==> src/rtl/rtl_hc_adder_if.sv <==
// Operand/result bundle for rtl_hc_adder.
// The master drives a and b; the slave returns the registered sum y.
interface rtl_hc_adder_if #(
   parameter int N = 64
) ();
   logic [N-1:0] a;
   logic [N-1:0] b;
   logic [N-1:0] y;

   modport master (
      output a,
      output b,
      input  y
   );

   modport slave (
      input  a,
      input  b,
      output y
   );
endinterface

==> src/rtl/rtl_hc_adder.sv <==
// Registered Han-Carlson prefix adder, y = (a + b) mod 2^N.
// Define RTL_HC_IN_REG_EN to register a/b ahead of the prefix network (latency 2).
module rtl_hc_adder #(
   parameter int N = 64
) (
   input  logic           clk,
   input  logic           rst,
   rtl_hc_adder_if.slave  bus
);

   localparam int LG = $clog2(N);

   logic [N-1:0] w_a;
   logic [N-1:0] w_b;
   logic [N-1:0] w_g;
   logic [N-1:0] w_p;
   logic [N-1:0] w_gc;
   logic [N-1:0] w_pc;
   logic [N-1:0] w_gn;
   logic [N-1:0] w_pn;
   logic [N-1:0] w_sum;
   logic [N-1:0] r_y;

`ifdef RTL_HC_IN_REG_EN
   logic [N-1:0] r_a;
   logic [N-1:0] r_b;

   always_ff @(posedge clk) begin
      if (rst) begin
         r_a <= '0;
         r_b <= '0;
      end else begin
         r_a <= bus.a;
         r_b <= bus.b;
      end
   end

   assign w_a = r_a;
   assign w_b = r_b;
`else
   assign w_a = bus.a;
   assign w_b = bus.b;
`endif

   assign w_g = w_a & w_b;
   assign w_p = w_a ^ w_b;

   // Odd bits carry the full Kogge-Stone tree; even bits are fixed up last.
   always_comb begin
      w_gc = w_g;
      w_pc = w_p;
      w_gn = w_g;
      w_pn = w_p;
      for (int i = 1; i < N; i += 2) begin
         w_gn[i] = w_gc[i] | (w_pc[i] & w_gc[i-1]);
         w_pn[i] = w_pc[i] & w_pc[i-1];
      end
      w_gc = w_gn;
      w_pc = w_pn;
      for (int s = 1; s < LG; s++) begin
         for (int i = 1; i < N; i += 2) begin
            if (i >= (1 << s) + 1) begin
               w_gn[i] = w_gc[i] | (w_pc[i] & w_gc[i-(1<<s)]);
               w_pn[i] = w_pc[i] & w_pc[i-(1<<s)];
            end
         end
         w_gc = w_gn;
         w_pc = w_pn;
      end
      for (int i = 2; i < N; i += 2) begin
         w_gn[i] = w_g[i] | (w_p[i] & w_gc[i-1]);
         w_pn[i] = w_p[i] & w_pc[i-1];
      end
      w_gc = w_gn;
      w_pc = w_pn;
   end

   assign w_sum[0]     = w_p[0];
   assign w_sum[N-1:1] = w_p[N-1:1] ^ w_gc[N-2:0];

   always_ff @(posedge clk) begin
      if (rst) begin
         r_y <= '0;
      end else begin
         r_y <= w_sum;
      end
   end

   assign bus.y = r_y;

endmodule

==> src/flat_wrapper.sv <==
// flat-port wrapper written by rule: the top's interface ports become plain ports
module rtl_hc_adder_flat 
#(
   parameter int N = 64
)
  (clk, rst, bus_a, bus_b, bus_y);
  rtl_hc_adder_if #(.N(N)) bus_i ();
  input  logic clk;
  input  logic rst;
  input wire logic [$bits(bus_i.a)-1:0] bus_a;
  input wire logic [$bits(bus_i.b)-1:0] bus_b;
  output wire logic [$bits(bus_i.y)-1:0] bus_y;
  assign bus_i.a = bus_a;
  assign bus_i.b = bus_b;
  assign bus_y = bus_i.y;
  rtl_hc_adder #(.N(N)) u_core (.clk(clk), .rst(rst), .bus(bus_i));
endmodule
==> config.mk <==
export PLATFORM = asap7
export DESIGN_NAME = rtl_hc_adder_flat
export DESIGN_NICKNAME = d
export VERILOG_FILES = /design/src/rtl/rtl_hc_adder_if.sv /design/src/rtl/rtl_hc_adder.sv /design/src/flat_wrapper.sv
export SDC_FILE = /design/constraint.sdc
export NUM_CORES = 1
export LEC_CHECK = 0
export ABC_AREA = 1
export ABC_CLOCK_PERIOD_IN_PS = 270
export BUFFER_PORTS_ARGS = -buffer_cell BUFx2_ASAP7_75t_R
export CORE_UTILIZATION = 55
export CORNER = BC
export CTS_CLUSTER_SIZE = 12
export DETAILED_ROUTE_END_ITERATION = 8
export PLACE_DENSITY = 0.83
export SYNTH_ARGS = -nofsm -noshare
export SYNTH_HDL_FRONTEND = slang
export SYNTH_SLANG_ARGS = --single-unit
==> constraint.sdc <==
# times in ps, capacitances in fF
create_clock -name clk -period 270 [get_ports clk]
set_clock_uncertainty 15 [all_clocks]
set_input_delay 27 -clock clk [delete_from_list [all_inputs] [get_ports clk]]
set_output_delay 27 -clock clk [all_outputs]
set_load 2 [all_outputs]
==> asap7_excerpts/config.mk <==
# Excerpt of asap7/config.mk
# A value set with ?= is a default, which the design's own settings replace.
export DONT_USE_CELLS          = *x1p*_ASAP7* *xp*_ASAP7*
export DONT_USE_CELLS          += SDF* ICG*
export PLACE_DENSITY ?= 0.60
export MIN_ROUTING_LAYER       ?= M2
export MIN_CLK_ROUTING_LAYER   ?= M4
export MAX_ROUTING_LAYER       ?= M7
==> asap7_excerpts/tech.lef <==
# Excerpt of asap7/lef/asap7_tech_1x_201209.lef
LAYER M1
  TYPE ROUTING ;
  DIRECTION VERTICAL ;
  PITCH 0.036 ;
  WIDTH 0.018 ;
END M1
LAYER M2
  TYPE ROUTING ;
  DIRECTION HORIZONTAL ;
  WIDTH 0.018 ;
  PITCH 0.045 0.036 ;
END M2
LAYER M3
  TYPE ROUTING ;
  DIRECTION VERTICAL ;
  PITCH 0.036 ;
  WIDTH 0.018 ;
END M3
LAYER M4
  TYPE ROUTING ;
  DIRECTION HORIZONTAL ;
  PITCH 0.048 ;
  WIDTH 0.024 ;
END M4
LAYER M5
  TYPE ROUTING ;
  DIRECTION VERTICAL ;
  PITCH 0.048 ;
  WIDTH 0.024 ;
END M5
LAYER M6
  TYPE ROUTING ;
  DIRECTION HORIZONTAL ;
  PITCH 0.064 ;
  WIDTH 0.032 ;
END M6
LAYER M7
  TYPE ROUTING ;
  DIRECTION VERTICAL ;
  PITCH 0.064 ;
  WIDTH 0.032 ;
  TYPE ROUTING ;
  DIRECTION VERTICAL ;
END M7
# Excerpt of asap7/lef/asap7sc7p5t_28_R_1x_220121a.lef
SITE asap7sc7p5t
  CLASS CORE ;
  SIZE 0.054 BY 0.270 ;
END asap7sc7p5t
==> asap7_excerpts/setRC.tcl <==
# Excerpt of asap7/setRC.tcl
# kohm/um and fF/um, for estimates until the routed wires are extracted.
set_layer_rc -layer M2 -resistance 4.62311E-02 -capacitance 1.84542E-01
set_layer_rc -layer M3 -resistance 3.63251E-02 -capacitance 1.53955E-01
set_layer_rc -layer M4 -resistance 2.03083E-02 -capacitance 1.89434E-01
set_layer_rc -layer M5 -resistance 1.93005E-02 -capacitance 1.71593E-01
set_layer_rc -layer M6 -resistance 1.18619E-02 -capacitance 1.76146E-01
set_layer_rc -layer M7 -resistance 1.25311E-02 -capacitance 1.47030E-01
set_wire_rc -signal -resistance 3.23151E-02 -capacitance 1.73323E-01
set_wire_rc -clock -resistance 5.13971E-02 -capacitance 1.44549E-01
==> asap7_excerpts/cells.lib <==
/* Parts of the Liberty data used for synthesis and timing (excerpt, values as in the source).
   Cells: for some kinds of gate, the type with the most total area after synthesis (run 1). Some
   cells of the worst setup path after layout (run 1) are included. Some of that path's arcs have
   their delay table, with only the index points near the path's slews and loads. Of an arc's
   conditions, only those that set its delay on the path are kept. Units and nominal conditions, the
   same in each file, are given once. Everything else is left out. */
/* asap7/lib/NLDM/asap7sc7p5t_AO_RVT_FF_nldm_211120.lib.gz */
library (asap7sc7p5t_AO_RVT_FF_nldm_211120) {
  delay_model : table_lookup;
  capacitive_load_unit (1,ff);
  leakage_power_unit : "1pW";
  time_unit : "1ps";
  voltage_unit : "1V";
  nom_temperature : 0;
  nom_voltage : 0.77;
  operating_conditions (PVT_0P77V_0C) {
    process : 1;
    temperature : 0;
    voltage : 0.77;
  }
  lu_table_template (delay_template_7x7_x1) {
    variable_1 : input_net_transition;
    variable_2 : total_output_net_capacitance;
  }
  cell (AOI21x1_ASAP7_75t_R) {
    area : 0.11664;
    leakage_power () {
      value : 80.7926;
    }
    pin (Y) {
      direction : output;
      function : "(!A1 * !B) + (!A2 * !B)";
      timing () {
        related_pin : "A2";
        timing_sense : negative_unate;
        timing_type : combinational;
        cell_rise (delay_template_7x7_x1) {
          index_1 ("20, 40");
          index_2 ("1.44, 2.88");
          values ( \
            "12.7651, 16.7629", \
            "15.8286, 20.4805" \
          );
        }
      }
    }
    pin (A1) {
      direction : input;
      capacitance : 1.23979;
    }
    pin (A2) {
      direction : input;
      capacitance : 1.08977;
    }
    pin (B) {
      direction : input;
      capacitance : 1.24162;
    }
  }
}
/* asap7/lib/NLDM/asap7sc7p5t_INVBUF_RVT_FF_nldm_220122.lib.gz */
library (asap7sc7p5t_INVBUF_RVT_FF_nldm_211120) {
  lu_table_template (delay_template_7x7_x1) {
    variable_1 : input_net_transition;
    variable_2 : total_output_net_capacitance;
  }
  cell (BUFx2_ASAP7_75t_R) {
    area : 0.0729;
    pin (Y) {
      direction : output;
      function : "A";
      timing () {
        related_pin : "A";
        timing_sense : positive_unate;
        timing_type : combinational;
        cell_fall (delay_template_7x7_x1) {
          index_1 ("5, 10");
          index_2 ("1.44, 2.88");
          values ( \
            "13.3951, 15.6055", \
            "15.033, 17.2451" \
          );
        }
      }
    }
    pin (A) {
      direction : input;
      capacitance : 0.577042;
    }
  }
  cell (INVx1_ASAP7_75t_R) {
    area : 0.04374;
    pin (Y) {
      direction : output;
      function : "!A";
      timing () {
        related_pin : "A";
        timing_sense : negative_unate;
        timing_type : combinational;
        cell_fall (delay_template_7x7_x1) {
          index_1 ("10, 20, 40");
          index_2 ("0.72, 1.44, 2.88");
          values ( \
            "5.91043, 7.93671, 11.3697", \
            "7.4414, 10.1602, 14.3589", \
            "9.35102, 13.0167, 18.6943" \
          );
        }
      }
    }
    pin (A) {
      direction : input;
      capacitance : 0.683716;
    }
  }
}
/* asap7/lib/NLDM/asap7sc7p5t_SIMPLE_RVT_FF_nldm_211120.lib.gz */
library (asap7sc7p5t_SIMPLE_RVT_FF_nldm_250407) {
  lu_table_template (delay_template_7x7) {
    variable_1 : input_net_transition;
    variable_2 : total_output_net_capacitance;
  }
  cell (FAx1_ASAP7_75t_R) {
    area : 0.20412;
    pin (CON) {
      direction : output;
      function : "(!A * !B) + (!A * !CI) + (!B * !CI)";
    }
    pin (SN) {
      direction : output;
      function : "(A * B * !CI) + (A * !B * CI) + (!A * B * CI) + (!A * !B * !CI)";
      timing () {
        related_pin : "CON";
        timing_sense : negative_unate;
        timing_type : combinational_rise;
        when : "(!A * !B * CI)";
        cell_rise (delay_template_7x7) {
          index_1 ("10, 20, 40");
          index_2 ("0.72, 1.44");
          values ( \
            "9.98035, 12.8611", \
            "12.8218, 16.15", \
            "16.6515, 21.0538" \
          );
        }
      }
    }
    pin (A) {
      direction : input;
      capacitance : 2.04328;
    }
    pin (B) {
      direction : input;
      capacitance : 2.24198;
    }
    pin (CI) {
      direction : input;
      capacitance : 1.65129;
    }
  }
  cell (NAND2x1_ASAP7_75t_R) {
    area : 0.08748;
    cell_leakage_power : 73.0228;
    leakage_power () {
      value : 73.0228;
    }
    pin (Y) {
      direction : output;
      function : "(!A) + (!B)";
      timing () {
        related_pin : "A";
        timing_sense : negative_unate;
        timing_type : combinational;
        cell_rise (delay_template_7x7) {
          index_1 ("20, 40");
          index_2 ("0.72, 1.44, 2.88");
          values ( \
            "12.2943, 14.6909, 18.764", \
            "16.4925, 19.5726, 24.8797" \
          );
        }
      }
    }
    pin (A) {
      direction : input;
      capacitance : 1.07898;
    }
    pin (B) {
      direction : input;
      capacitance : 1.08055;
    }
  }
  cell (NOR2x1_ASAP7_75t_R) {
    area : 0.08748;
    cell_leakage_power : 45.8729;
    leakage_power () {
      value : 45.8729;
    }
    pin (Y) {
      direction : output;
      function : "(!A * !B)";
    }
    pin (A) {
      direction : input;
      capacitance : 1.08944;
    }
    pin (B) {
      direction : input;
      capacitance : 1.10419;
    }
  }
  cell (XNOR2x2_ASAP7_75t_R) {
    area : 0.16038;
    cell_leakage_power : 154.365;
    leakage_power () {
      value : 154.365;
    }
    pin (Y) {
      direction : output;
      function : "(A * B) + (!A * !B)";
    }
    pin (A) {
      direction : input;
      capacitance : 1.08224;
    }
    pin (B) {
      direction : input;
      capacitance : 1.01434;
    }
  }
}
/* asap7/lib/NLDM/asap7sc7p5t_SEQ_RVT_FF_nldm_220123.lib */
library (asap7sc7p5t_SEQ_RVT_FF_nldm_220123) {
  cell (DFFHQNx1_ASAP7_75t_R) {
    area : 0.2916;
    leakage_power () {
      value : 150.698;
    }
    pin (QN) {
      direction : output;
      function : "IQN";
    }
    pin (CLK) {
      direction : input;
      capacitance : 0.52201;
    }
    pin (D) {
      direction : input;
      capacitance : 0.62135;
    }
    ff (IQN,IQNN) {
      clocked_on : "CLK";
      next_state : "!D";
    }
  }
}
=== Cells and area after synthesis (run 1), for the excerpt's cell types ===
{| class="wikitable"
|+ Cells by type
! cell type !! number !! area (sq um)
|-
| DFFHQNx1 || 64 || 18.662
|-
| NAND2x1 || 96 || 8.398
|-
| AOI21x1 || 71 || 8.281
|-
| NOR2x1 || 94 || 8.223
|-
| XNOR2x2 || 49 || 7.859
|-
| INVx1 || 166 || 7.261
|-
| FAx1 || 32 || 6.532
|-
| BUFx2 || 7 || 0.510
|-
| types not in the excerpt (10) || 234 || 25.632
|-
| total || 813 || 91.358
|}

=== Worst setup path after layout (run 1), arc by arc ===
Loads are pin plus wire capacitance. Wire resistance can move a delay away from a plain table lookup.

* Path kind: input to register
* Input arrival: 27.0 ps

{| class="wikitable"
|+ Arc by arc
! cell type !! pins !! edge in and out !! wire delay to the input (ps) !! input slew (ps) !! load capacitance (fF) !! cell delay (ps) !! arrival at the output (ps)
|-
| BUFx2 || A to Y || fall to fall || 0.0 || 0.1 || 0.73 || 10.7 || 37.7
|-
| BUFx2 || A to Y || fall to fall || 0.1 || 5.2 || 1.48 || 13.5 || 51.3
|-
| AND2x2 || A to Y || fall to fall || 0.1 || 7.1 || 2.53 || 17.1 || 68.5
|-
| FAx1 || CI to CON || fall to rise || 0.2 || 10.0 || 1.57 || 19.5 || 88.2
|-
| OA21x2 || B to Y || rise to rise || 0.1 || 32.6 || 1.16 || 20.2 || 108.4
|-
| OAI21x1 || A2 to Y || rise to fall || 0.1 || 8.2 || 3.75 || 12.7 || 121.2
|-
| NAND2x1 || A to Y || fall to rise || 0.6 || 22.6 || 2.16 || 17.4 || 139.2
|-
| INVx1 || A to Y || rise to fall || 0.2 || 20.7 || 1.91 || 11.6 || 151.0
|-
| OAI21x1 || A2 to Y || fall to rise || 0.1 || 14.7 || 3.26 || 16.4 || 167.5
|-
| AOI21x1 || A1 to Y || rise to fall || 0.2 || 25.1 || 4.17 || 18.7 || 186.4
|-
| AOI21x1 || A2 to Y || fall to rise || 1.0 || 26.9 || 1.88 || 15.1 || 202.4
|-
| FAx1 || CI to CON || rise to fall || 0.1 || 18.9 || 1.76 || 19.5 || 222.1
|-
| FAx1 || CON to SN || fall to rise || 0.0 || 27.2 || 0.70 || 14.1 || 236.1
|-
| BUFx2 || A to Y || rise to rise || 0.1 || 24.9 || 0.67 || 16.8 || 253.0
|-
| AND2x2 || B to Y || rise to rise || 0.1 || 5.9 || 0.71 || 13.5 || 266.6
|}

* Arrival time: 266.6 ps
* Data required time: 293.6 ps
* Setup slack: 27.0 ps

==> results of run 1 <==
## power groups by stage
| stage | sequential [mW] | combinational (mW) | clock, mW |
|---|---|---|---|
| after floorplan | 0.445 | 0.477 | 0 |
| after CTS | 0.435 | 0.672 | 0.359 |
| final | 0.435 | 0.670 | 0.357 |
| after global placement | 0.447 | 0.633 | 0 |
| after global routing | 0.437 | 0.702 | 0.372 |
| after detailed placement | 0.447 | 0.639 | 0 |
## layout make-up
class                      instances  share of cell area (%)
clock inverter                     2                   0.127
timing repair buffer             260                    16.6
clock buffer                      14                    1.89
sequential                        64                    16.2
inverter                         173                    6.67
multi-input combinational        569                    56.1
tap                               94                    2.38
## synth_stat cells, types with 18 or more instances
| library cell | number |
|---|---|
| AND2x2 | 80 |
| DFFHQNx1 | 64 |
| OAI21x1 | 63 |
| AOI21x1 | 71 |
| OA21x2 | 32 |
| XNOR2x2 | 49 |
| NOR2x2 | 21 |
| NAND2x1 | 96 |
| NOR2x1 | 94 |
| INVx1 | 166 |
| NAND2x2 | 18 |
| FAx1 | 32 |
## worst max-delay path, stage by stage
cell and delay, ps:
BUFx2 11, BUFx2 13, AND2x2 17, FAx1 19
OA21x2 20, OAI21x1 13, NAND2x1 17, INVx1 12
OAI21x1 16, AOI21x1 19, AOI21x1 15, FAx1 34
BUFx2 17, AND2x2 14
## layout by cell type (no fill, tap or decap), types with 2 or more instances in the layout
cell type,count
NOR2x1,94
BUFx3,8
AND2x2,80
BUFx12,3
BUFx2,252
XNOR2x2,49
NAND2x1,96
FAx1,32
BUFx4,9
DFFHQNx1,64
AOI21x1,71
INVx2,7
INVx3,2
NOR2x2,21
NAND2x2,18
OAI21x1,63
OA21x2,32
INVx1,166
XOR2x2,10
## metrics by stage
stage          area [µm²]  setup TNS, ps  total power, mW  setup WS (ps)  hold WS, ps
2_1_floorplan        91.4              0            0.922           15.0         17.1
3_3_place_gp          108         -0.418             1.08         -0.418         29.5
3_5_place_dp          108          -12.8             1.09          -3.47         29.3
4_1_cts               115              0             1.47           29.7       0.0819
5_1_grt               115              0             1.51           19.1        0.287
6_report              115              0             1.46           27.0        0.923
## routing by layer
layer  vias up  global-route usage, %
M5           0                   4.51
M4         114                   3.45
M2        3577                   21.0
M3         339                   21.8
M6           0                      0
M7           -                      0
M1        2896                      -
## how the worst max path moves through the flow
stage | startpoint | endpoint | slack (ps) | cells after the start
floorplan | bus_a[0] | u_core.bus.y[51] | 15 | 12
detailed placement | bus_b[0] | u_core.bus.y[51] | -3 | 13
global placement | bus_b[0] | u_core.bus.y[51] | -0.4 | 13
finish | bus_a[0] | u_core.bus.y[40] | 27 | 14
CTS | bus_a[0] | u_core.bus.y[40] | 30 | 14
global route | bus_a[0] | u_core.bus.y[40] | 19 | 14
## logic make-up (layout without fill, tap and decap cells)
| family | after synthesis | in the layout | share of synthesized area, % |
|---|---|---|---|
| simple gates | 310 | 310 | 32.2 |
| buf+inv | 180 | 449 | 8.95 |
| compound gates | 168 | 168 | 20.9 |
| flops | 64 | 64 | 20.4 |
| xor+xnor | 59 | 59 | 10.4 |
| fa+ha+maj | 32 | 32 | 7.15 |
==> flow_summary.json, run 1 <==
{
  "powerDensity_mw_per_mm2": 12700,
  "grt-ovfl-total": 0,
  "worstSetupPathType": "input pin to flop",
  "grt_max_degree": 27,
  "regArea_um2": 18.7,
  "grt_use_total_pct": 10.4,
  "cts_num_sinks": 64,
  "cap_violations": 0,
  "root_buffer": "BUFx4",
  "dp_hpwl_mm": 1.61,
  "power_switching_uw": 517,
  "place_inst": 1101,
  "endpoint_kind": "flop",
  "netlist_instances": 813,
  "rows": 47,
  "vdd_drop_max_mv": 4.80,
  "num-fill-cells": 845,
  "m3_length_um": 914,
  "run_status": "finished clean",
  "drive_above_1_share_pct": 45.6,
  "die_x_um": 14.9,
  "worst_pin_slew_ps": 68.5,
  "avgSynthCellArea_um2": 0.112,
  "numCtsBuffers": 9,
  "ant_nets": 0,
  "arrival_ps": 267,
  "htree_levels": 3,
  "wl_m2_um": 631,
  "swShare_pct": 35.3,
  "grt_pass1_wl_mm": 3.05,
  "largest_register_ffs": 64,
  "fin_crit_ps": 243,
  "synth_nets": 975,
  "top_layer": "M5",
  "finalHoldViolCount": 0,
  "rsz0062_at_grt": "no",
  "clockBufferDepth": 2,
  "holdPathEnd": "u_core.bus.y[30]",
  "min_path_cells": 4,
  "intPower_uw": 945,
  "cp_max_fo": 3,
  "clock.fmax_mhz": 4120,
  "vias": 6926,
  "drt_iter0_drc": 97,
  "synth_top_cell_by_area": "DFFHQNx1",
  "drc": 0,
  "min_period_over_period_pct": 90.0,
  "totalWireLength_mm": 1.82,
  "cts_resized": 0,
  "synthDistinctLibCells": 18,
  "finalNetCount": 1239,
  "final_util_pct": 70.5,
  "critPathLaunchType": "input pin",
  "ys_dominant_reg_cell": "DFFHQNx1",
  "portBuffers": 193,
  "wl_m4_um": 150,
  "avgViaCountPerCell": 5.89,
  "cts_tree": "built",
  "clk_pin_slew_worst_paths_ps": 17,
  "die_area_um2": 222,
  "p_seq_share_pct": 29.7,
  "pwr-share-clk_pct": 24.4,
  "synth_area_um2": 91.4,
  "wl_per_cell_um": 1.54,
  "start_util_pct": 56.0,
  "die_h_um": 14.9,
  "io_pins": 194,
  "grt_pass1_vias": 7140,
  "drtPass1Iterations": 3,
  "post-cts-setup-buffer-count": 0,
  "worstPathRequired_ps": 294,
  "relSlewSlack_pct": 78.6,
  "fin_cells": 1176,
  "multi_input_area_um2": 64.5,
  "p_comb_share_pct": 45.8,
  "hp-class": "input pin to flop",
  "ys_seq_area_share_pct": 20.4,
  "slew_violations": 0,
  "setup_viol": 0,
  "p_leak_nw": 71.8,
  "synth_area_leaders": "DFFHQNx1 20%, NAND2x1 9.2%, AOI21x1 9.1%",
  "area_growth_pct": 25.9,
  "cts_hold_buffers": 54,
  "async_flop_share_pct": 0,
  "hp-start": "bus_a[30]",
  "ys_warn_count": 1,
  "diodes": 0,
  "place.gp.congestion": 0.577,
  "synth-seq-cells": 64,
  "synth_top_area_share_pct": 20.4,
  "coreArea_um2": 163
}
(Power assumes the default switching activity.)
==> run 2: changes to the inputs <==
Settings changed: CAP_MARGIN set to 10, HOLD_SLACK_MARGIN set to 2.0.
==> run 2 against run 1 <==
Hold slack improved by 3.1 ps. Highest routed layer unchanged. Cell count rose by 1.6%. Sequential power barely moved. Utilization rose by 0.85 points. Non-clock buffer count rose by 19. Global-route usage rose by 0.19 points. Design area rose by 1.2%. Critical path depth did not move. Sequential share of layout area fell by 0.19 points. Die area did not move.
==> flow_summary.json, run 2 (same netlist as run 1, synthesis figures left out) <==
{
  "run_status": "finished clean",
  "portBuffers": 193,
  "fin_tns_setup_ps": 0,
  "rows": 47,
  "avgViaCountPerCell": 5.85,
  "diodes": 0,
  "io_pins": 194,
  "powerDensity_mw_per_mm2": 12800,
  "vdd_drop_max_mv": 4.75,
  "rsz0062_at_grt": "no",
  "dpl_cell_area_um2": 108,
  "post-cts-setup-buffer-count": 0,
  "fin_crit_ps": 244,
  "finalNetCount": 1258,
  "drtPass1Iterations": 3,
  "wl_per_cell_um": 1.54,
  "critPathLaunchType": "input pin",
  "clock.fmax_mhz": 4090,
  "grt_pass1_wl_mm": 3.11,
  "cap_violations": 0,
  "die_h_um": 14.9,
  "final_cell_area_um2": 116,
  "grt_use_total_pct": 10.6,
  "die_area_um2": 222,
  "totalWireLength_mm": 1.84,
  "drc": 0,
  "coreArea_um2": 163,
  "slew_violations": 0,
  "ant_nets": 0,
  "finalHoldViolCount": 0,
  "place.gp.congestion": 0.577,
  "cts_num_sinks": 64,
  "root_buffer": "BUFx4",
  "endpoint_kind": "flop",
  "grt-ovfl-total": 0,
  "cp_max_fo": 3,
  "dp_hpwl_mm": 1.61,
  "relSlewSlack_pct": 78.4,
  "crit_top_cell": "BUFx2",
  "crit_family": "compound AO/OA/AOI/OAI gates",
  "drt_iter0_drc": 96,
  "cpMaxStageDelayCell": "FAx1",
  "worstSetupPathType": "input pin to flop",
  "grt_max_degree": 27,
  "cts_tree": "built",
  "clockBufferDepth": 2,
  "die_x_um": 14.9,
  "setup_viol": 0,
  "path_cells": "BUFx2, BUFx2, AND2x2, FAx1, OA21x2, OAI21x1, AOI21x1, OAI21x1, NAND2x1, NAND2x2, AOI21x1, FAx1, BUFx2, AND2x2",
  "path_buf_inv": 3,
  "start_util_pct": 56.0,
  "htree_levels": 3,
  "final_common_cell": "BUFx2",
  "area_growth_pct": 27.4,
  "hp-start": "bus_a[5]",
  "numCtsBuffers": 9,
  "fin_cells": 1195,
  "clk_pin_slew_worst_paths_ps": 17,
  "worstSetupStartpoint": "bus_a[0]",
  "slowest_delay_ps": 34,
  "largest_register_ffs": 64,
  "worst_pin_slew_ps": 69.1,
  "p_leak_nw": 72.7,
  "drive_above_1_share_pct": 46.5,
  "final_cell_mix": "271 x BUFx2, 166 x INVx1, 96 x NAND2x1",
  "grt_pass1_vias": 7219,
  "min_period_over_period_pct": 90.5,
  "arrival_ps": 267,
  "vias": 6992,
  "worstPathRequired_ps": 293,
  "hp-class": "input pin to flop",
  "place_inst": 1101
}
## run 2: cell types whose count changed in the layout (fill, tap and decap cells not counted), sizes merged
cell | previous run | this run
BUF | 274 | 293
## run 2: path summary, 6_finish.rpt
check                               to  slack [ps]  depth (start not counted)
worst max-delay path  u_core.bus.y[34]          26                         14
worst min-delay path   u_core.bus.y[5]           4                          5
## run 2: timing repair
action | 4_1_cts | 5_1_grt
setup endpoints to repair | 0 | 0
gates resized for setup | 0 | 0
hold endpoints to repair | 38 | 0
hold buffers | 78 | 0
## run 2: layout make-up
| cell class | count | area (µm²) |
|---|---|---|
| multi-input combinational | 569 | 64.5 |
| clock buffer | 14 | 2.17 |
| clock inverter | 2 | 0.146 |
| timing repair buffer | 279 | 20.5 |
| fill | 834 | 46.7 |
| tap | 94 | 2.74 |
| inverter | 173 | 7.67 |
| sequential | 64 | 18.7 |
## run 2: stage by stage
stage | utilization, % | power (mW) | worst slack (ps) | hold slack (ps)
after floorplan | - | 0.922 | 15.0 | 17.1
after global placement | 66.4 | 1.08 | -0.418 | 29.5
after detailed placement | 66.4 | 1.09 | -3.47 | 29.3
after CTS | 71.3 | 1.49 | 28.7 | 2.39
after global routing | 71.3 | 1.54 | 19.6 | 2.52
final | 71.3 | 1.49 | 25.7 | 4.04
## run 2: routing by layer
layer | wire length (µm) | GRT usage [%] | part of all wire, %
M4 | 151 | 3.42 | 8.2
M7 | 0 | 0 | 0
M3 | 933 | 22.5 | 51
M5 | 122 | 4.42 | 6.6
M2 | 631 | 21.2 | 34
M6 | 0 | 0 | 0
## run 2: report_power, final
group          switching (mW)  total, mW  internal (mW)
logic                   0.368      0.696          0.328
clock network           0.142      0.358          0.215
registers              0.0132      0.435          0.421
total                   0.524       1.49          0.964
